$ cat config.mk
export PLATFORM = asap7
export DESIGN_NAME = serial_pattern_source
export DESIGN_NICKNAME = d
export VERILOG_FILES = /design/src/rtl/serial_pattern_source_pkg.sv /design/src/rtl/serial_pattern_source_shreg.sv /design/src/rtl/serial_pattern_source.sv
export SDC_FILE = /design/constraint.sdc
export NUM_CORES = 1
export LEC_CHECK = 0
export ABC_AREA = 1
export BUFFER_PORTS_ARGS = -buffer_cell BUFx2_ASAP7_75t_R
export CORE_MARGIN = 1.2
export CORE_UTILIZATION = 58
export CORNER = BC
export DETAILED_ROUTE_END_ITERATION = 7
export HOLD_SLACK_MARGIN = 10.0
export PLACE_DENSITY = 0.81
export SETUP_SLACK_MARGIN = 50.0
export SLEW_MARGIN = 20
export SYNTH_ARGS = -nofsm -noshare
export SYNTH_HDL_FRONTEND = slang
export SYNTH_SLANG_ARGS = --single-unit
$ cat constraint.sdc
# times in ps, capacitances in fF
create_clock -name CLK -period 420 [get_ports CLK]
set_input_delay 84 -clock CLK [delete_from_list [all_inputs] [get_ports CLK]]
set_output_delay 84 -clock CLK [all_outputs]
set_load 2 [all_outputs]
$ cat src/rtl/serial_pattern_source_pkg.sv
// Shared definitions for the serial pattern source: FSM encoding and default sizes.
package serial_pattern_source_pkg;

   typedef enum logic {
      S_IDLE = 1'b0,
      S_RUN  = 1'b1
   } state_t;

   localparam int DEF_WIDTH = 16;
   localparam int DEF_LEN_W = 5;

endpackage

$ cat src/rtl/serial_pattern_source_shreg.sv
// Loadable right-shift register with a private capture copy so repeat mode can reload itself.
module serial_pattern_source_shreg #(
   parameter int WIDTH = 16
) (
   input  logic             i_clk,
   input  logic             i_rst,
   input  logic             i_load,
   input  logic             i_shift,
   input  logic             i_reload,
   input  logic             i_clear,
   input  logic [WIDTH-1:0] i_d,
   output logic             o_ser
);

   logic [WIDTH-1:0] r_q;
   logic [WIDTH-1:0] r_cap;

   always_ff @(posedge i_clk or posedge i_rst) begin
      if (i_rst) begin
         r_q   <= '0;
         r_cap <= '0;
      end else if (i_load) begin
         r_q   <= i_d;
         r_cap <= i_d;
      end else if (i_reload) begin
         r_q <= r_cap;
      end else if (i_clear) begin
         r_q <= '0;
      end else if (i_shift) begin
         r_q <= r_q >> 1;
      end
   end

   // Clearing on exit keeps the serial output low whenever the source is idle.
   assign o_ser = r_q[0];

endmodule

$ cat src/rtl/serial_pattern_source.sv
// Plays a captured parallel pattern out serially, LSB first, with one-shot/repeat modes and stop abort.
module serial_pattern_source
   import serial_pattern_source_pkg::*;
#(
   parameter int WIDTH = DEF_WIDTH,
   parameter int LEN_W = DEF_LEN_W
) (
   input  logic             CLK,
   input  logic             RESET,
   input  logic             load,
   input  logic [WIDTH-1:0] pattern,
   input  logic [LEN_W-1:0] length,
   input  logic             repeat_en,
   input  logic             stop,
   output logic             x,
   output logic             busy,
   output logic             done,
   output logic [LEN_W-1:0] bit_idx
);

   localparam logic [LEN_W-1:0] WIDTH_L = LEN_W'(WIDTH);

   function automatic logic [LEN_W-1:0] clamp_len(input logic [LEN_W-1:0] len);
      return (len > WIDTH_L) ? WIDTH_L : len;
   endfunction

   state_t           r_state;
   state_t           w_next;
   logic [LEN_W-1:0] r_len;
   logic [LEN_W-1:0] r_idx;
   logic             r_rep;
   logic             r_done;
   logic             w_accept;
   logic             w_last;
   logic             w_load;
   logic             w_shift;
   logic             w_reload;
   logic             w_clear;
   logic             w_ser;

   assign w_accept = (r_state == S_IDLE) && load && !stop && (length != '0);
   assign w_last   = (r_idx == r_len - LEN_W'(1));

   always_ff @(posedge CLK or posedge RESET) begin
      if (RESET) r_state <= S_IDLE;
      else       r_state <= w_next;
   end

   always_comb begin
      w_next = r_state;
      case (r_state)
         S_IDLE:  if (w_accept) w_next = S_RUN;
         S_RUN:   if (stop || (w_last && !r_rep)) w_next = S_IDLE;
         default: w_next = S_IDLE;
      endcase
   end

   always_comb begin
      w_load   = 1'b0;
      w_shift  = 1'b0;
      w_reload = 1'b0;
      w_clear  = 1'b0;
      case (r_state)
         S_IDLE: w_load = w_accept;
         S_RUN: begin
            w_shift  = !stop && !w_last;
            w_reload = !stop && w_last && r_rep;
            w_clear  = stop || (w_last && !r_rep);
         end
         default: w_clear = 1'b1;
      endcase
   end

   // Index restarts at zero on accept, wrap, and exit, so idle always reads 0.
   always_ff @(posedge CLK or posedge RESET) begin
      if (RESET) begin
         r_len  <= '0;
         r_idx  <= '0;
         r_rep  <= 1'b0;
         r_done <= 1'b0;
      end else begin
         r_done <= (r_state == S_RUN) && !stop && w_last && !r_rep;
         r_idx  <= w_shift ? r_idx + LEN_W'(1) : '0;
         if (w_accept) begin
            r_len <= clamp_len(length);
            r_rep <= repeat_en;
         end
      end
   end

   serial_pattern_source_shreg #(
      .WIDTH(WIDTH)
   ) u_shreg (
      .i_clk    (CLK),
      .i_rst    (RESET),
      .i_load   (w_load),
      .i_shift  (w_shift),
      .i_reload (w_reload),
      .i_clear  (w_clear),
      .i_d      (pattern),
      .o_ser    (w_ser)
   );

   assign x       = w_ser;
   assign busy    = (r_state == S_RUN);
   assign done    = r_done;
   assign bit_idx = r_idx;

endmodule

$ cat asap7_excerpts/config.mk
# Some lines of asap7/config.mk
# The design's config.mk overrides what is set with ?=.
export DONT_USE_CELLS          = *x1p*_ASAP7* *xp*_ASAP7*
export DONT_USE_CELLS          += SDF* ICG*
export IO_PLACER_H             ?= M4
export IO_PLACER_V             ?= M5
export MIN_ROUTING_LAYER       ?= M2
export MIN_CLK_ROUTING_LAYER   ?= M4
export MAX_ROUTING_LAYER       ?= M7
$ cat asap7_excerpts/tech.lef
# Some lines of asap7/lef/asap7_tech_1x_201209.lef
LAYER M2
  TYPE ROUTING ;
  DIRECTION HORIZONTAL ;
  WIDTH 0.018 ;
  PITCH 0.045 0.036 ;
END M2
LAYER M3
  TYPE ROUTING ;
  DIRECTION VERTICAL ;
  PITCH 0.036 ;
  WIDTH 0.018 ;
END M3
LAYER M4
  TYPE ROUTING ;
  DIRECTION HORIZONTAL ;
  PITCH 0.048 ;
  WIDTH 0.024 ;
END M4
LAYER M5
  TYPE ROUTING ;
  DIRECTION VERTICAL ;
  PITCH 0.048 ;
  WIDTH 0.024 ;
END M5
LAYER M6
  TYPE ROUTING ;
  DIRECTION HORIZONTAL ;
  PITCH 0.064 ;
  WIDTH 0.032 ;
END M6
LAYER M7
  TYPE ROUTING ;
  DIRECTION VERTICAL ;
  PITCH 0.064 ;
  WIDTH 0.032 ;
  TYPE ROUTING ;
  DIRECTION VERTICAL ;
END M7
# Some lines of asap7/lef/asap7sc7p5t_28_R_1x_220121a.lef
SITE asap7sc7p5t
  CLASS CORE ;
  SIZE 0.054 BY 0.270 ;
END asap7sc7p5t
$ cat asap7_excerpts/setRC.tcl
# Some lines of asap7/setRC.tcl
# kohm/um and fF/um, for estimates until the routed wires are extracted.
set_layer_rc -layer M2 -resistance 4.62311E-02 -capacitance 1.84542E-01
set_layer_rc -layer M3 -resistance 3.63251E-02 -capacitance 1.53955E-01
set_layer_rc -layer M4 -resistance 2.03083E-02 -capacitance 1.89434E-01
set_layer_rc -layer M5 -resistance 1.93005E-02 -capacitance 1.71593E-01
set_layer_rc -layer M6 -resistance 1.18619E-02 -capacitance 1.76146E-01
set_layer_rc -layer M7 -resistance 1.25311E-02 -capacitance 1.47030E-01
set_wire_rc -signal -resistance 3.23151E-02 -capacitance 1.73323E-01
set_wire_rc -clock -resistance 5.13971E-02 -capacitance 1.44549E-01
$ cat asap7_excerpts/cells.lib
/* An excerpt, not the whole library; the values are those that the flow read. It holds, for a
   selection of cell families, the type with the most total area after synthesis of the first run.
   Some cells of the worst setup path after synthesis of the first run are included. Some of that
   path's arcs have their delay table, with only the index points near the path's slews and loads.
   The other tables are samples, cut to their first index points. Units and nominal conditions, the
   same in each file, are given once. Everything else is left out. */
/* asap7/lib/NLDM/asap7sc7p5t_AO_RVT_FF_nldm_211120.lib.gz */
library (asap7sc7p5t_AO_RVT_FF_nldm_211120) {
  delay_model : table_lookup;
  capacitive_load_unit (1,ff);
  leakage_power_unit : "1pW";
  time_unit : "1ps";
  voltage_unit : "1V";
  nom_temperature : 0;
  nom_voltage : 0.77;
  operating_conditions (PVT_0P77V_0C) {
    process : 1;
    temperature : 0;
    voltage : 0.77;
  }
  lu_table_template (delay_template_7x7_x1) {
    variable_1 : input_net_transition;
    variable_2 : total_output_net_capacitance;
  }
  cell (AOI21x1_ASAP7_75t_R) {
    area : 0.11664;
    leakage_power () {
      value : 80.7926;
    }
    pin (Y) {
      direction : output;
      function : "(!A1 * !B) + (!A2 * !B)";
      max_capacitance : 23.04;
      timing () {
        related_pin : "A2";
        timing_sense : negative_unate;
        timing_type : combinational;
        cell_rise (delay_template_7x7_x1) {
          index_1 ("10, 20");
          index_2 ("0.36, 0.72");
          values ( \
            "7.76555, 8.77546", \
            "9.39493, 10.5845" \
          );
        }
      }
    }
    pin (A1) {
      direction : input;
      capacitance : 1.23979;
    }
    pin (A2) {
      direction : input;
      capacitance : 1.08977;
    }
    pin (B) {
      direction : input;
      capacitance : 1.24162;
    }
  }
}
/* asap7/lib/NLDM/asap7sc7p5t_INVBUF_RVT_FF_nldm_220122.lib.gz */
library (asap7sc7p5t_INVBUF_RVT_FF_nldm_211120) {
  lu_table_template (delay_template_7x7_x1) {
    variable_1 : input_net_transition;
    variable_2 : total_output_net_capacitance;
  }
  cell (BUFx2_ASAP7_75t_R) {
    area : 0.0729;
    pin (Y) {
      direction : output;
      function : "A";
      max_capacitance : 92.16;
      timing () {
        related_pin : "A";
        timing_sense : positive_unate;
        timing_type : combinational;
        cell_fall (delay_template_7x7_x1) {
          index_1 ("20, 40, 80");
          index_2 ("2.88, 5.76, 11.52");
          values ( \
            "20.3794, 24.1683, 31.066", \
            "25.2633, 29.1814, 36.1697", \
            "32.0679, 36.0939, 43.2757" \
          );
        }
      }
    }
    pin (A) {
      direction : input;
      capacitance : 0.577042;
    }
  }
}
/* asap7/lib/NLDM/asap7sc7p5t_OA_RVT_FF_nldm_211120.lib.gz */
library (asap7sc7p5t_OA_RVT_FF_nldm_211120) {
  lu_table_template (delay_template_7x7_x1) {
    variable_1 : input_net_transition;
    variable_2 : total_output_net_capacitance;
  }
  cell (OAI21x1_ASAP7_75t_R) {
    area : 0.11664;
    pin (Y) {
      direction : output;
      function : "(!A1 * !A2) + (!B)";
      max_capacitance : 46.08;
      timing () {
        related_pin : "A2";
        timing_sense : negative_unate;
        timing_type : combinational;
        cell_rise (delay_template_7x7_x1) {
          index_1 ("10, 20, 40");
          index_2 ("2.88, 5.76");
          values ( \
            "14.4116, 21.754", \
            "16.8088, 24.1873", \
            "20.5735, 28.794" \
          );
        }
      }
    }
    pin (A1) {
      direction : input;
      capacitance : 1.23921;
    }
    pin (A2) {
      direction : input;
      capacitance : 1.07892;
    }
    pin (B) {
      direction : input;
      capacitance : 1.37889;
    }
  }
}
/* asap7/lib/NLDM/asap7sc7p5t_SIMPLE_RVT_FF_nldm_211120.lib.gz */
library (asap7sc7p5t_SIMPLE_RVT_FF_nldm_250407) {
  lu_table_template (delay_template_7x7) {
    variable_1 : input_net_transition;
    variable_2 : total_output_net_capacitance;
  }
  cell (NAND2x1_ASAP7_75t_R) {
    area : 0.08748;
    pin (Y) {
      direction : output;
      function : "(!A) + (!B)";
      max_capacitance : 46.08;
      timing () {
        related_pin : "B";
        timing_sense : negative_unate;
        timing_type : combinational;
        cell_fall (delay_template_7x7) {
          index_1 ("10, 20, 40");
          index_2 ("1.44, 2.88, 5.76");
          values ( \
            "8.04685, 11.0664, 16.9149", \
            "9.95867, 13.8238, 19.9753", \
            "12.2779, 17.3905, 25.3686" \
          );
        }
      }
    }
    pin (A) {
      direction : input;
      capacitance : 1.07898;
    }
    pin (B) {
      direction : input;
      capacitance : 1.08055;
    }
  }
  cell (NOR2x1_ASAP7_75t_R) {
    area : 0.08748;
    cell_leakage_power : 45.8729;
    leakage_power () {
      value : 45.8729;
    }
    pin (Y) {
      direction : output;
      function : "(!A * !B)";
      max_capacitance : 46.08;
    }
    pin (A) {
      direction : input;
      capacitance : 1.08944;
    }
    pin (B) {
      direction : input;
      capacitance : 1.10419;
    }
  }
  cell (OR4x1_ASAP7_75t_R) {
    area : 0.10206;
    pin (Y) {
      direction : output;
      function : "(A) + (B) + (C) + (D)";
      max_capacitance : 46.08;
      timing () {
        related_pin : "D";
        timing_sense : positive_unate;
        timing_type : combinational;
        cell_fall (delay_template_7x7) {
          index_1 ("5, 10, 20");
          index_2 ("0.72, 1.44");
          values ( \
            "25.4774, 28.3551", \
            "26.2724, 29.148", \
            "27.7786, 30.6621" \
          );
        }
      }
    }
    pin (A) {
      direction : input;
      capacitance : 0.65693;
    }
    pin (B) {
      direction : input;
      capacitance : 0.613645;
    }
    pin (C) {
      direction : input;
      capacitance : 0.612334;
    }
    pin (D) {
      direction : input;
      capacitance : 0.630443;
    }
  }
}
/* asap7/lib/NLDM/asap7sc7p5t_SEQ_RVT_FF_nldm_220123.lib */
library (asap7sc7p5t_SEQ_RVT_FF_nldm_220123) {
  power_lut_template (passive_power_template_7x1) {
    variable_1 : input_transition_time;
  }
  cell (DFFASRHQNx1_ASAP7_75t_R) {
    area : 0.37908;
    leakage_power () {
      value : 190.671;
    }
    pin (QN) {
      direction : output;
      function : "IQN";
      max_capacitance : 46.08;
    }
    pin (CLK) {
      direction : input;
      capacitance : 0.503152;
      internal_power () {
        when : "(!D * !RESETN * !SETN * !QN)";
        rise_power (passive_power_template_7x1) {
          index_1 ("5, 10, 20");
          values ( \
            "0.3345, 0.32966, 0.324972" \
          );
        }
      }
    }
    pin (D) {
      direction : input;
      capacitance : 0.623429;
    }
    pin (RESETN) {
      direction : input;
      capacitance : 0.802909;
    }
    pin (SETN) {
      direction : input;
      capacitance : 1.16446;
    }
    ff (IQN,IQNN) {
      clear : "!SETN";
      clocked_on : "CLK";
      next_state : "!D";
      preset : "!RESETN";
    }
  }
}
### The excerpt's cells in the synthesized netlist of the first run

Cells by type
* DFFASRHQNx1: count 45, total area 17.059 sq um
* AOI21x1: count 35, total area 4.082 sq um
* NOR2x1: count 36, total area 3.149 sq um
* OAI21x1: count 24, total area 2.799 sq um
* NAND2x1: count 23, total area 2.012 sq um
* BUFx2: count 6, total area 0.437 sq um
* OR4x1: count 1, total area 0.102 sq um
* other types (20): count 108, total area 9.550 sq um
* total: count 278, total area 39.191 sq um

### Slew, load and delay along the worst setup path after synthesis of the first run

OpenSTA, ideal clock, no wires.

* kind: input-to-reg
* arrival at the input port: 84.0 ps

Arc by arc
* OR4x1: timing arc D->Y, edges fall->fall, input slew 0.0 ps, fanout 1, load capacitance 1.08 fF, cell delay 26.1 ps, arrival at the output 110.1 ps
* OAI21x1: timing arc A2->Y, edges fall->rise, input slew 11.8 ps, fanout 8, load capacitance 5.18 fF, cell delay 20.7 ps, arrival at the output 130.8 ps
* NAND2x1: timing arc B->Y, edges rise->fall, input slew 35.5 ps, fanout 5, load capacitance 3.93 fF, cell delay 19.3 ps, arrival at the output 150.2 ps
* BUFx2: timing arc A->Y, edges fall->fall, input slew 26.2 ps, fanout 10, load capacitance 10.74 fF, cell delay 31.7 ps, arrival at the output 181.9 ps
* NAND2x1: timing arc A->Y, edges fall->rise, input slew 29.5 ps, fanout 1, load capacitance 1.24 fF, cell delay 16.3 ps, arrival at the output 198.2 ps
* AOI21x1: timing arc B->Y, edges rise->fall, input slew 17.7 ps, fanout 1, load capacitance 1.09 fF, cell delay 8.8 ps, arrival at the output 207.0 ps
* AOI21x1: timing arc A2->Y, edges fall->rise, input slew 13.1 ps, fanout 1, load capacitance 0.62 fF, cell delay 9.0 ps, arrival at the output 216.0 ps

* arrival: 216.0 ps
* data required time: 404.9 ps
* slack: 188.9 ps

==> impl_table.tex, run 1 <==
\begin{tabular}{lr}
\hline
Metric & Value \\
\hline
\multicolumn{2}{l}{\textbf{Run status}} \\
Outcome & finished clean \\
\multicolumn{2}{l}{\textbf{Die}} \\
Chip Width & 10.6 um \\
Number of top-level design ports & 34 \\
Starting density of the core & 61.4\% \\
Die area & 113 um\^{}2 \\
Die Ht & 10.6 um \\
Cell Rows & 29 \\
Core Box Area & 63.8 um\^{}2 \\
\multicolumn{2}{l}{\textbf{Power and ir drop}} \\
Max VDD drop & 3.19 mV \\
Post-layout power & 0.000688 W \\
Combinational share of power & 49.8\% \\
Net switching power figure & 0.000285 W \\
Switching portion of total power & 41.5\% \\
Sequential fraction of design power & 38.6\% \\
Int Pwr & 0.000402 W \\
Static leakage & 19.5 nW \\
Clock network power share & 11.6\% \\
Power density relative to cell area & 15400 nW/um\^{}2 \\
\multicolumn{2}{l}{\textbf{Yosys}} \\
Primary FF master, synth & DFFASRHQNx1\_ASAP7\_75t\_R \\
Flip-flop and latch count after synthesis & 45 \\
Synthesized instance count & 278 \\
Fraction of registers with async set/reset & 100\% \\
Count of cell types in the netlist & 27 \\
Seq/Total Area, Yosys & 43.5\% \\
Average instance area after synthesis & 0.141 um\^{}2 \\
Netlist area before placement & 39.2 um\^{}2 \\
Area share of the leading cell type in the synthesized netlist & 43.5\% \\
Post-synthesis cell type with the largest combined area & DFFASRHQNx1\_ASAP7\_75t\_R \\
Leading post-synthesis cells by cell area & DFFASRHQNx1\_ASAP7\_75t\_R 44\%, AOI21x1\_ASAP7\_75t\_R 10\%, NOR2x1\_ASAP7\_75t\_R 8.0\% \\
Warnings from Yosys & 1 \\
\multicolumn{2}{l}{\textbf{Cells and area}} \\
Fraction of layout cells with a size suffix above 1 & 20.7\% \\
Final std cells w/o fill & 411 \\
Layout-stage area growth over the synthesis result & 14.0\% \\
Post-layout instance area & 44.7 um\^{}2 \\
Highest-count cells in the layout ignoring fill and taps & 45 x DFFASRHQNx1\_ASAP7\_75t\_R, 45 x TIEHIx1\_ASAP7\_75t\_R, 39 x BUFx2\_ASAP7\_75t\_R \\
Final net count & 379 \\
\# diodes & 0 \\
\multicolumn{2}{l}{\textbf{Placed design}} \\
HPWL after DPL & 461 um \\
Placed cell area & 44.0 um\^{}2 \\
Number of port buffers & 33 \\
Placed Instances & 404 \\
Final RePlAce weighted congestion & 0.558 \\
\multicolumn{2}{l}{\textbf{Hold path}} \\
Startpoint of the worst hold path & u\_shreg.r\_cap[7] \\
Class of the most critical hold timing path & reg2reg \\
\multicolumn{2}{l}{\textbf{Drt}} \\
Average wire per cell in the routed design & 1.52 um \\
Detail Route Antenna Nets & 0 \\
Routed via count divided by cell count & 6.10 \\
First-pass iteration count of the detailed router & 2 \\
DRT iter0 DRCs & 37 \\
Total wire length & 625 um \\
Number of vias in the routed layout & 2507 \\
DRC violations left & 0 \\
\multicolumn{2}{l}{\textbf{Worst setup path}} \\
Max stage delay on crit path & 73 ps \\
Worst EP arrival & 284 ps \\
Worst reg2reg path endpoint & u\_shreg.r\_q[14] \\
Crit path to & u\_shreg.r\_q[14] \\
Largest fanout on the critical path & 15 \\
Required arrival time at the worst endpoint & 447 ps \\
Setup slack of the most critical reg-to-reg path & 163 ps \\
Gate family responsible for the most delay along the worst path & compound AO/OA/AOI/OAI gates \\
Worst flop-to-flop path startpoint & r\_len[1] \\
Buffer and inverter count on the worst path & 0 \\
Critical path's most frequent cell & AOI21x1\_ASAP7\_75t\_R \\
Highest-delay cell along the critical path & DFFASRHQNx1\_ASAP7\_75t\_R \\
Worst r2r path cells & 7 \\
Critical Path Start & r\_len[1] \\
Kind of end point of the critical path & flip-flop \\
Logic depth of the worst setup path including buffers & 7 \\
List of cells traversed by the critical path & NAND3x2 -> NOR2x1 -> XOR2x2 -> NOR2x2 -> AOI21x1 -> OAI21x1 -> AOI21x1 \\
Element type at the critical path start & flip-flop \\
Type of the setup path with the least slack & reg2reg \\
\multicolumn{2}{l}{\textbf{Clock tree}} \\
Largest buffer count on any clock path & 2 \\
Worst-path clk slew & 29 ps \\
CTS Hold Buffers Added & 0 \\
TritonCTS sink count & 45 \\
Number of buffers inserted during clock tree synthesis & 5 \\
Htree depth & 2 \\
Clock tree from TritonCTS & done \\
CTS Root Cell & BUFx2\_ASAP7\_75t\_R \\
Count of buffers added by post-CTS timing repair for setup & 0 \\
Cells resized by post-CTS repair & 0 \\
Insertion delay to the later sink of the worst-skew pair & 40 ps \\
\multicolumn{2}{l}{\textbf{GRT}} \\
Maximum number of pins on one net before global-route repair & 46 \\
Global-route wire length before repair & 1090 um \\
Combined global-route utilization of all metal layers & 7.36\% \\
Via count of the first global-routing pass & 2408 \\
GRT Residual Overflow & 0 \\
\multicolumn{2}{l}{\textbf{Timing}} \\
Hold slack final & 38.2 ps \\
Max Transition Viols Final & 0 \\
Number of hold violations in the final report & 0 \\
\# setup viols final & 0 \\
Worst slew pin tran & 122 ps \\
Clock period minus final worst setup slack & 257 ps \\
Maximum clock rate & 3890 MHz \\
Share of the clock period used by the worst path after layout & 61.2\% \\
Slew Limit Headroom & 61.9\% \\
Sum of negative setup slack & 0 ps \\
Setup repair after global routing missed its margin & no \\
Maximum clock skew at final layout & 4.41 ps \\
\multicolumn{2}{l}{\textbf{Flow run}} \\
Max-capacitance violation count & 0 \\
\hline
\end{tabular}
## routing by layer
metal  wire length [um]  share of wire, %  GRT usage, %
M2                  232                37          16.5
M4                   49               7.8          2.38
M3                  316                51          14.8
M5                   26               4.2          2.21
M7                    0                 0             0
M6                    0                 0             0
## worst reg2reg max path, stage delays in order (launching register included)
cell                     delay, ps
DFFASRHQNx1_ASAP7_75t_R         73
NAND3x2_ASAP7_75t_R             32
NOR2x1_ASAP7_75t_R              12
XOR2x2_ASAP7_75t_R              27
NOR2x2_ASAP7_75t_R              13
AOI21x1_ASAP7_75t_R             54
OAI21x1_ASAP7_75t_R             24
AOI21x1_ASAP7_75t_R             10
## cell usage after synthesis (3+ instances only)
master                   number
AND2x2_ASAP7_75t_R           17
AO21x1_ASAP7_75t_R           20
AO22x1_ASAP7_75t_R            4
AOI21x1_ASAP7_75t_R          35
BUFx2_ASAP7_75t_R             6
BUFx6f_ASAP7_75t_R            5
DFFASRHQNx1_ASAP7_75t_R      45
INVx1_ASAP7_75t_R            37
INVx2_ASAP7_75t_R             3
NAND2x1_ASAP7_75t_R          23
NOR2x1_ASAP7_75t_R           36
OAI21x1_ASAP7_75t_R          24
XOR2x1_ASAP7_75t_R            3
XOR2x2_ASAP7_75t_R            3
## through the flow
step / utilization (%) / setup slack [ps]
after detailed placement: 69.0 / 131
after CTS: 69.9 / 167
after global routing: 69.9 / 155
final: 69.9 / 163
after floorplan: - / 189
after global placement: 69.0 / 134
## worst min-delay path by stage
stage	end	slack [ps]	cells after the start
after floorplan	u_shreg.r_cap[0]	37	1
after global placement	u_shreg.r_cap[1]	38	1
after detailed placement	u_shreg.r_cap[7]	38	1
after CTS	u_shreg.r_cap[7]	39	1
after global routing	u_shreg.r_cap[1]	40	1
final	u_shreg.r_cap[7]	38	1
## power groups by stage
stage	Clock (W)	Combinational, W	Sequential (W)
5_1_grt	0.0000845	0.000361	0.000269
6_report	0.0000795	0.000342	0.000266
4_1_cts	0.0000806	0.000343	0.000266
3_3_place_gp	0	0.000339	0.000269
3_5_place_dp	0	0.000342	0.000271
2_1_floorplan	0	0.000326	0.000263
## state kept, by name (all words and copies together), names as in the netlist
| signal | flops |
|---|---|
| r_len | 5 |
| u_shreg.r_cap | 16 |
| bit_idx | 5 |
| u_shreg.r_q | 16 |
| r_rep | 1 |
| busy | 1 |
| done | 1 |
## area by class of cell
cell class	count	area [um^2]
fillers	361	19.2
flip-flops and latches	45	17.1
inverters	40	1.79
multi-input cells	178	18.7
clock buffers	7	0.612
repair buffers	38	2.84
well taps	58	1.69
tie cells	45	1.97
## cell families (layout without fill, tap and decap cells)
| logic type | Yosys count | after routing | share of synthesized area (%) |
|---|---|---|---|
| simple gates | 88 | 88 | 21.3 |
| compound gates | 83 | 83 | 23.4 |
| buf+inv | 54 | 85 | 8.67 |
| flops | 45 | 45 | 43.5 |
| xor+xnor | 7 | 7 | 3.01 |
| other cells | 1 | 45 | 0.112 |
(Power assumes the default switching activity.)
==> inputs of run 2 (changes only) <==
--- a/config.mk
+++ b/config.mk
@@ -5,7 +5,7 @@
 export SDC_FILE = /design/constraint.sdc
 export NUM_CORES = 1
 export LEC_CHECK = 0
-export ABC_AREA = 1
+export ABC_AREA = 0
 export BUFFER_PORTS_ARGS = -buffer_cell BUFx2_ASAP7_75t_R
 export CORE_MARGIN = 1.2
 export CORE_UTILIZATION = 58
==> constraint.sdc (replaced) <==
# times in ps, capacitances in fF
create_clock -name CLK -period 250 [get_ports CLK]
set_input_delay 50 -clock CLK [delete_from_list [all_inputs] [get_ports CLK]]
set_output_delay 50 -clock CLK [all_outputs]
set_load 2 [all_outputs]
==> impl_table.tex, run 2 <==
\begin{tabular}{lr}
\hline
Metric & Value \\
\hline
\multicolumn{2}{l}{\textbf{Clock tree}} \\
Number of buffers inserted during clock tree synthesis & 5 \\
Insertion delay to the later sink of the worst-skew pair & 41 ps \\
Htree depth & 2 \\
CTS Root Cell & BUFx2\_ASAP7\_75t\_R \\
Clock tree from TritonCTS & done \\
Largest buffer count on any clock path & 2 \\
Worst-path clk slew & 29 ps \\
CTS Hold Buffers Added & 0 \\
TritonCTS sink count & 45 \\
\multicolumn{2}{l}{\textbf{Yosys}} \\
Netlist area before placement & 35.2 um\^{}2 \\
Simple-gate share of the synthesized area & 18.2\% \\
Most frequent cells after synthesis & 45 x DFFASRHQNx1\_ASAP7\_75t\_R, 32 x INVx1\_ASAP7\_75t\_R, 19 x OA21x2\_ASAP7\_75t\_R, 18 x NAND2x1\_ASAP7\_75t\_R, 18 x OR2x2\_ASAP7\_75t\_R \\
Seq/Total Area, Yosys & 48.4\% \\
Primary FF master, synth & DFFASRHQNx1\_ASAP7\_75t\_R \\
Library cell with the highest instance count after synthesis & DFFASRHQNx1\_ASAP7\_75t\_R \\
Compound-Gate Fraction of Synth Area & 22.2\% \\
Main combinational cell family by area after synthesis & compound AO/OA/AOI/OAI gates \\
Flip-flop and latch count after synthesis & 45 \\
Area share of the leading cell type in the synthesized netlist & 48.4\% \\
Fraction of registers with async set/reset & 100\% \\
Leading post-synthesis cells by cell area & DFFASRHQNx1\_ASAP7\_75t\_R 48\%, OA21x2\_ASAP7\_75t\_R 5.5\%, AOI21x1\_ASAP7\_75t\_R 5.0\% \\
Count of cell types in the netlist & 32 \\
Average instance area after synthesis & 0.149 um\^{}2 \\
XOR/XNOR share of the synthesized area & 3.73\% \\
Warnings from Yosys & 1 \\
Adder-cell area share of the yosys netlist & 0\% \\
Synthesized instance count & 237 \\
Post-synthesis cell type with the largest combined area & DFFASRHQNx1\_ASAP7\_75t\_R \\
\multicolumn{2}{l}{\textbf{Worst setup path}} \\
Setup slack of the most critical reg-to-reg path & 41 ps \\
List of cells traversed by the critical path & AND4x1 -> XNOR2x1 -> AND2x4 -> AND4x2 -> AO21x1 -> AO32x2 \\
Worst r2r path cells & 6 \\
Max stage delay on crit path & 60 ps \\
Element type at the critical path start & flip-flop \\
Largest fanout on the critical path & 5 \\
Required arrival time at the worst endpoint & 278 ps \\
Worst flop-to-flop path startpoint & r\_len[1] \\
Type of the setup path with the least slack & reg2reg \\
Kind of end point of the critical path & flip-flop \\
Worst EP arrival & 237 ps \\
Highest-delay cell along the critical path & DFFASRHQNx1\_ASAP7\_75t\_R \\
Worst reg2reg path endpoint & u\_shreg.r\_q[1] \\
\multicolumn{2}{l}{\textbf{Timing}} \\
Number of hold violations in the final report & 0 \\
Setup repair after global routing missed its margin & yes \\
Clock period minus final worst setup slack & 209 ps \\
Sum of negative setup slack & 0 ps \\
Hold slack final & 25.5 ps \\
Slew Limit Headroom & 62.9\% \\
Maximum clock skew at final layout & 3.96 ps \\
Worst slew pin tran & 119 ps \\
Max Transition Viols Final & 0 \\
Maximum clock rate & 4790 MHz \\
Share of the clock period used by the worst path after layout & 83.5\% \\
\# setup viols final & 0 \\
\multicolumn{2}{l}{\textbf{Cells and area}} \\
Highest-count cells in the layout ignoring fill and taps & 45 x DFFASRHQNx1\_ASAP7\_75t\_R, 45 x TIEHIx1\_ASAP7\_75t\_R, 38 x BUFx2\_ASAP7\_75t\_R \\
Fraction of layout cells with a size suffix above 1 & 37.5\% \\
Layout-stage area growth over the synthesis result & 20.7\% \\
Final net count & 353 \\
Final Core Density & 72.8\% \\
\# diodes & 0 \\
Top Registers & u\_shreg.r\_cap x16, u\_shreg.r\_q x16 \\
Final-layout fill cell count & 304 \\
\multicolumn{2}{l}{\textbf{Drt}} \\
Total wire length & 656 um \\
DRT iter0 DRCs & 43 \\
Number of vias in the routed layout & 2466 \\
Detail Route Antenna Nets & 0 \\
Routed via count divided by cell count & 6.42 \\
Average wire per cell in the routed design & 1.71 um \\
DRC violations left & 0 \\
First-pass iteration count of the detailed router & 4 \\
\multicolumn{2}{l}{\textbf{GRT}} \\
Via count of the first global-routing pass & 2321 \\
Maximum number of pins on one net before global-route repair & 28 \\
Global-route wire length before repair & 1100 um \\
GRT Residual Overflow & 0 \\
Combined global-route utilization of all metal layers & 8.37\% \\
\multicolumn{2}{l}{\textbf{Die}} \\
Core Box Area & 58.4 um\^{}2 \\
Die area & 104 um\^{}2 \\
Die Ht & 10.2 um \\
Chip Width & 10.2 um \\
Cell Rows & 28 \\
Number of top-level design ports & 34 \\
Starting density of the core & 60.3\% \\
\multicolumn{2}{l}{\textbf{Run status}} \\
Outcome & finished clean \\
\multicolumn{2}{l}{\textbf{Placed design}} \\
HPWL after DPL & 458 um \\
Final RePlAce weighted congestion & 0.561 \\
Number of port buffers & 33 \\
\multicolumn{2}{l}{\textbf{Hold path}} \\
Capture endpoint of the worst hold path & r\_len[2] \\
Class of the most critical hold timing path & in2reg \\
Startpoint of the worst hold path & length[4] \\
Hold-critical path depth & 3 \\
\multicolumn{2}{l}{\textbf{Power and ir drop}} \\
Power density relative to cell area & 31200 nW/um\^{}2 \\
Static leakage & 21.4 nW \\
Max VDD drop & 6.91 mV \\
\multicolumn{2}{l}{\textbf{Flow run}} \\
Max-capacitance violation count & 0 \\
\hline
\end{tabular}
run 2: cell types whose count changed in the layout (fill, tap and decap cells not counted), sizes merged, moves of 9 or more:
cell,previous run,this run
BUF,45,54
AOI21,35,15
OR2,0,19
AND3,2,12
OAI21,24,3
OA21,0,19
NOR2,38,1
AND2,17,6
AO32,0,16
run 2: cell families after synthesis:
kind of cell | count (synthesis)
compound gates | 71
other cells | 1
flops | 45
simple gates | 68
xor+xnor | 8
buf+inv | 44
run 2: per-stage QoR:
step | total power (W) | setup WS, ps | std cells | instance area (um^2)
finish | 0.00133 | 41.2 | 384 | 42.5
CTS | 0.00131 | 43.9 | 383 | 42.3
global placement | 0.00113 | 24.8 | 365 | 40.6
global route | 0.00137 | 37.0 | 384 | 42.5
floorplan | 0.00109 | 48.7 | 281 | 37.1
detailed placement | 0.00114 | 22.1 | 365 | 40.6
run 2: layout make-up:
| type | count | area [um^2] | share of cell area, % |
|---|---|---|---|
| well taps | 56 | 1.63 | 3.84 |
| tie cells | 45 | 1.97 | 4.63 |
| repair buffers | 48 | 3.86 | 9.09 |
| clock inverters | 2 | 0.160 | 0.377 |
| clock buffers | 6 | 0.539 | 1.27 |
| multi-input cells | 149 | 15.8 | 37.2 |
| flip-flops and latches | 45 | 17.1 | 40.1 |
| inverters | 33 | 1.46 | 3.43 |
run 2: report_power, final:
group,switching [W],total (W),internal [W]
sequential,0.000103,0.000536,0.000433
clock,0.0000899,0.000140,0.0000504
combinational,0.000309,0.000651,0.000342
total,0.000501,0.00133,0.000825
run 2: repair_timing:
item / in CTS / in global routing
resized for setup: 5 / 1
pin swaps: 10 / 3
setup buffers: 8 / 1
gates cloned: 2 / 0
setup endpoints to repair: 16 / 18
run 2: critical path, delay by kind of cell, from the launching register on:
kind             cells  cell delay (ps)
AO/OA/AOI/OAI        2               37
AND/OR/NAND/NOR      3               80
XOR/XNOR             1               18
flip-flops           1               59
run 2: layer usage:
layer,GRT usage [%],vias to the layer above,routed length [um]
M7,0,-,0
M6,0,0,0
M5,2.21,0,18
M4,2.68,25,81
M3,16.2,179,322
M2,19.9,1325,233
M1,-,937,-
run 2: worst max-delay path by stage:
stage	from	endpoint	slack, ps
4_1_cts	r_len[1]	u_shreg.r_q[1]	44
3_3_place_gp	length[0]	u_shreg.r_q[3]	25
2_1_floorplan	bit_idx[3]	u_shreg.r_q[1]	49
6_report	r_len[1]	u_shreg.r_q[1]	41
5_1_grt	bit_idx[1]	u_shreg.r_q[3]	37
3_5_place_dp	length[0]	u_shreg.r_q[1]	22
==> inputs of run 3 (changes only) <==
--- a/config.mk
+++ b/config.mk
@@ -8,11 +8,11 @@
 export ABC_AREA = 0
 export BUFFER_PORTS_ARGS = -buffer_cell BUFx2_ASAP7_75t_R
 export CORE_MARGIN = 1.2
-export CORE_UTILIZATION = 58
+export CORE_UTILIZATION = 52
 export CORNER = BC
 export DETAILED_ROUTE_END_ITERATION = 7
 export HOLD_SLACK_MARGIN = 10.0
-export PLACE_DENSITY = 0.81
+export PLACE_DENSITY = 0.77
 export SETUP_SLACK_MARGIN = 50.0
 export SLEW_MARGIN = 20
 export SYNTH_ARGS = -nofsm -noshare
==> constraint.sdc (replaced) <==
# times in ps, capacitances in fF
create_clock -name CLK -period 180 [get_ports CLK]
set_input_delay 36 -clock CLK [delete_from_list [all_inputs] [get_ports CLK]]
set_output_delay 36 -clock CLK [all_outputs]
set_load 2 [all_outputs]
==> impl_table.tex, run 3 (synthesis gave the netlist of run 2 again) <==
\begin{tabular}{lr}
\hline
Metric & Value \\
\hline
\multicolumn{2}{l}{\textbf{Hold path}} \\
Hold-critical path depth & 4 \\
Class of the most critical hold timing path & in2reg \\
Startpoint of the worst hold path & length[3] \\
Capture endpoint of the worst hold path & r\_len[3] \\
\multicolumn{2}{l}{\textbf{Timing}} \\
Setup repair after global routing missed its margin & yes \\
Number of hold violations in the final report & 0 \\
Worst setup margin & -30.1 ps \\
Maximum clock skew at final layout & 4.15 ps \\
Max Transition Viols Final & 0 \\
Clock period minus final worst setup slack & 210 ps \\
Share of the clock period used by the worst path after layout & 117\% \\
Worst slew pin tran & 97.9 ps \\
\# setup viols final & 23 \\
Maximum clock rate & 4760 MHz \\
Slew Limit Headroom & 69.4\% \\
\multicolumn{2}{l}{\textbf{Drt}} \\
M4 WL post-DR & 57 um \\
DRT iter0 DRCs & 74 \\
Detail Route Antenna Nets & 0 \\
Number of vias in the routed layout & 2507 \\
WL M2 & 251 um \\
Average wire per cell in the routed design & 1.61 um \\
Highest metal layer with signal wires & M5 \\
Detailed-routed wire length on M3 & 334 um \\
DRC violations left & 0 \\
Total wire length & 667 um \\
First-pass iteration count of the detailed router & 3 \\
Routed via count divided by cell count & 6.06 \\
\multicolumn{2}{l}{\textbf{GRT}} \\
Combined global-route utilization of all metal layers & 7.62\% \\
Global-route wire length before repair & 1130 um \\
Maximum number of pins on one net before global-route repair & 46 \\
Via count of the first global-routing pass & 2502 \\
GRT Residual Overflow & 0 \\
\multicolumn{2}{l}{\textbf{Die}} \\
Chip Width & 10.6 um \\
Core Box Area & 63.8 um\^{}2 \\
Starting density of the core & 55.1\% \\
Die area & 113 um\^{}2 \\
Cell Rows & 29 \\
Die Ht & 10.6 um \\
Number of top-level design ports & 34 \\
\multicolumn{2}{l}{\textbf{Cells and area}} \\
Final net count & 381 \\
Top Registers & u\_shreg.r\_cap x16, u\_shreg.r\_q x16 \\
Final Core Density & 72.3\% \\
Fraction of layout cells with a size suffix above 1 & 43.5\% \\
Multi-input logic area & 15.8 um\^{}2 \\
Final std cells w/o fill & 414 \\
Highest-count cells in the layout ignoring fill and taps & 45 x DFFASRHQNx1\_ASAP7\_75t\_R, 45 x TIEHIx1\_ASAP7\_75t\_R, 38 x BUFx3\_ASAP7\_75t\_R \\
Final-layout fill cell count & 319 \\
Layout-stage area growth over the synthesis result & 31.1\% \\
Area used by sequential logic in the layout & 17.1 um\^{}2 \\
\# diodes & 0 \\
\multicolumn{2}{l}{\textbf{Worst setup path}} \\
Required arrival time at the worst endpoint & 208 ps \\
Setup slack of the most critical reg-to-reg path & -30 ps \\
Worst flop-to-flop path startpoint & r\_len[1] \\
Worst EP arrival & 238 ps \\
Worst reg2reg path endpoint & u\_shreg.r\_q[3] \\
Largest fanout on the critical path & 10 \\
Worst r2r path cells & 7 \\
Type of the setup path with the least slack & reg2reg \\
Element type at the critical path start & flip-flop \\
Kind of end point of the critical path & flip-flop \\
\multicolumn{2}{l}{\textbf{Clock tree}} \\
Largest buffer count on any clock path & 2 \\
TritonCTS sink count & 45 \\
Worst-path clk slew & 30 ps \\
Insertion delay to the later sink of the worst-skew pair & 41 ps \\
Htree depth & 2 \\
CTS Root Cell & BUFx2\_ASAP7\_75t\_R \\
Number of buffers inserted during clock tree synthesis & 5 \\
Clock tree from TritonCTS & done \\
\multicolumn{2}{l}{\textbf{Placed design}} \\
HPWL after DPL & 480 um \\
Number of port buffers & 33 \\
Placed Instances & 394 \\
Worst setup slack after placement & -24.5 ps \\
Final RePlAce weighted congestion & 0.545 \\
\multicolumn{2}{l}{\textbf{Power and ir drop}} \\
Max VDD drop & 11.5 mV \\
Post-layout power & 0.00196 W \\
Combinational share of power & 52.3\% \\
Int Pwr & 0.00125 W \\
Sequential fraction of design power & 37.8\% \\
Power density relative to cell area & 42400 nW/um\^{}2 \\
Net switching power figure & 0.000705 W \\
Clock network power share & 9.9\% \\
Switching portion of total power & 36.0\% \\
Static leakage & 25.7 nW \\
\multicolumn{2}{l}{\textbf{Run status}} \\
Outcome & finished with violations \\
Violations in the final reports & negative setup slack \\
\multicolumn{2}{l}{\textbf{Flow run}} \\
Max-capacitance violation count & 0 \\
\hline
\end{tabular}
-- run 3: worst max path at each step --
| stage | endpoint | start | cells past startpoint | slack, ps |
|---|---|---|---|---|
| 6_report | u_shreg.r_q[3] | r_len[1] | 7 | -30 |
| 3_5_place_dp | u_shreg.r_q[3] | r_len[1] | 7 | -24 |
| 3_3_place_gp | u_shreg.r_q[3] | r_len[1] | 7 | -22 |
| 4_1_cts | u_shreg.r_q[3] | r_len[1] | 7 | -28 |
| 5_1_grt | u_shreg.r_q[1] | r_len[1] | 7 | -33 |
| 2_1_floorplan | u_shreg.r_q[1] | bit_idx[1] | 7 | -21 |
-- run 3: what timing repair did --
| action | 4_1_cts | 5_1_grt |
|---|---|---|
| endpoints found under the setup margin | 53 | 53 |
| hold buffers | 0 | 0 |
| resized for setup | 31 | 3 |
| pin swaps | 8 | 3 |
| setup buffers | 9 | 2 |
| cloned | 1 | 0 |
-- run 3: area by class of cell --
| class | instances | area share (%) |
|---|---|---|
| clock buffer | 7 | 1.33 |
| sequential | 45 | 37.0 |
| timing repair buffer | 78 | 16.1 |
| tie | 45 | 4.26 |
| clock inverter | 1 | 0.158 |
| inverter | 33 | 3.35 |
| multi-input combinational | 147 | 34.1 |
| tap | 58 | 3.66 |
-- run 3: per-stage QoR --
stage / instance area, um^2 / hold slack [ps] / setup TNS, ps
3_3_place_gp: 43.5 / 40.4 / -387
5_1_grt: 46.2 / 12.4 / -595
4_1_cts: 45.9 / 12.6 / -467
2_1_floorplan: 37.5 / 39.3 / -269
3_5_place_dp: 43.5 / 42.4 / -435
6_report: 46.2 / 13.2 / -501
-- run 3: worst max-delay path, cell delays in order (launching register included) --
cell,delay [ps]
DFFASRHQNx1_ASAP7_75t_R,58
AND4x1_ASAP7_75t_R,28
XNOR2x1_ASAP7_75t_R,18
AND2x4_ASAP7_75t_R,17
AND4x1_ASAP7_75t_R,23
BUFx6f_ASAP7_75t_R,16
AO21x1_ASAP7_75t_R,13
AO32x2_ASAP7_75t_R,20
-- run 3: power groups by stage --
| stage | logic, W | registers [W] | clock network [W] |
|---|---|---|---|
| after detailed placement | 0.000924 | 0.000755 | 0 |
| after global placement | 0.000914 | 0.000751 | 0 |
| after CTS | 0.00101 | 0.000740 | 0.000196 |
| after global routing | 0.00107 | 0.000751 | 0.000205 |
| final | 0.00102 | 0.000740 | 0.000194 |
| after floorplan | 0.000780 | 0.000742 | 0 |
-- run 3: routing by layer --
layer / track usage, % / up-vias
M1: - / 988
M3: 15.4 / 139
M5: 2.36 / 0
M7: 0 / -
M6: 0 / 0
M4: 2.38 / 24
M2: 17.0 / 1356
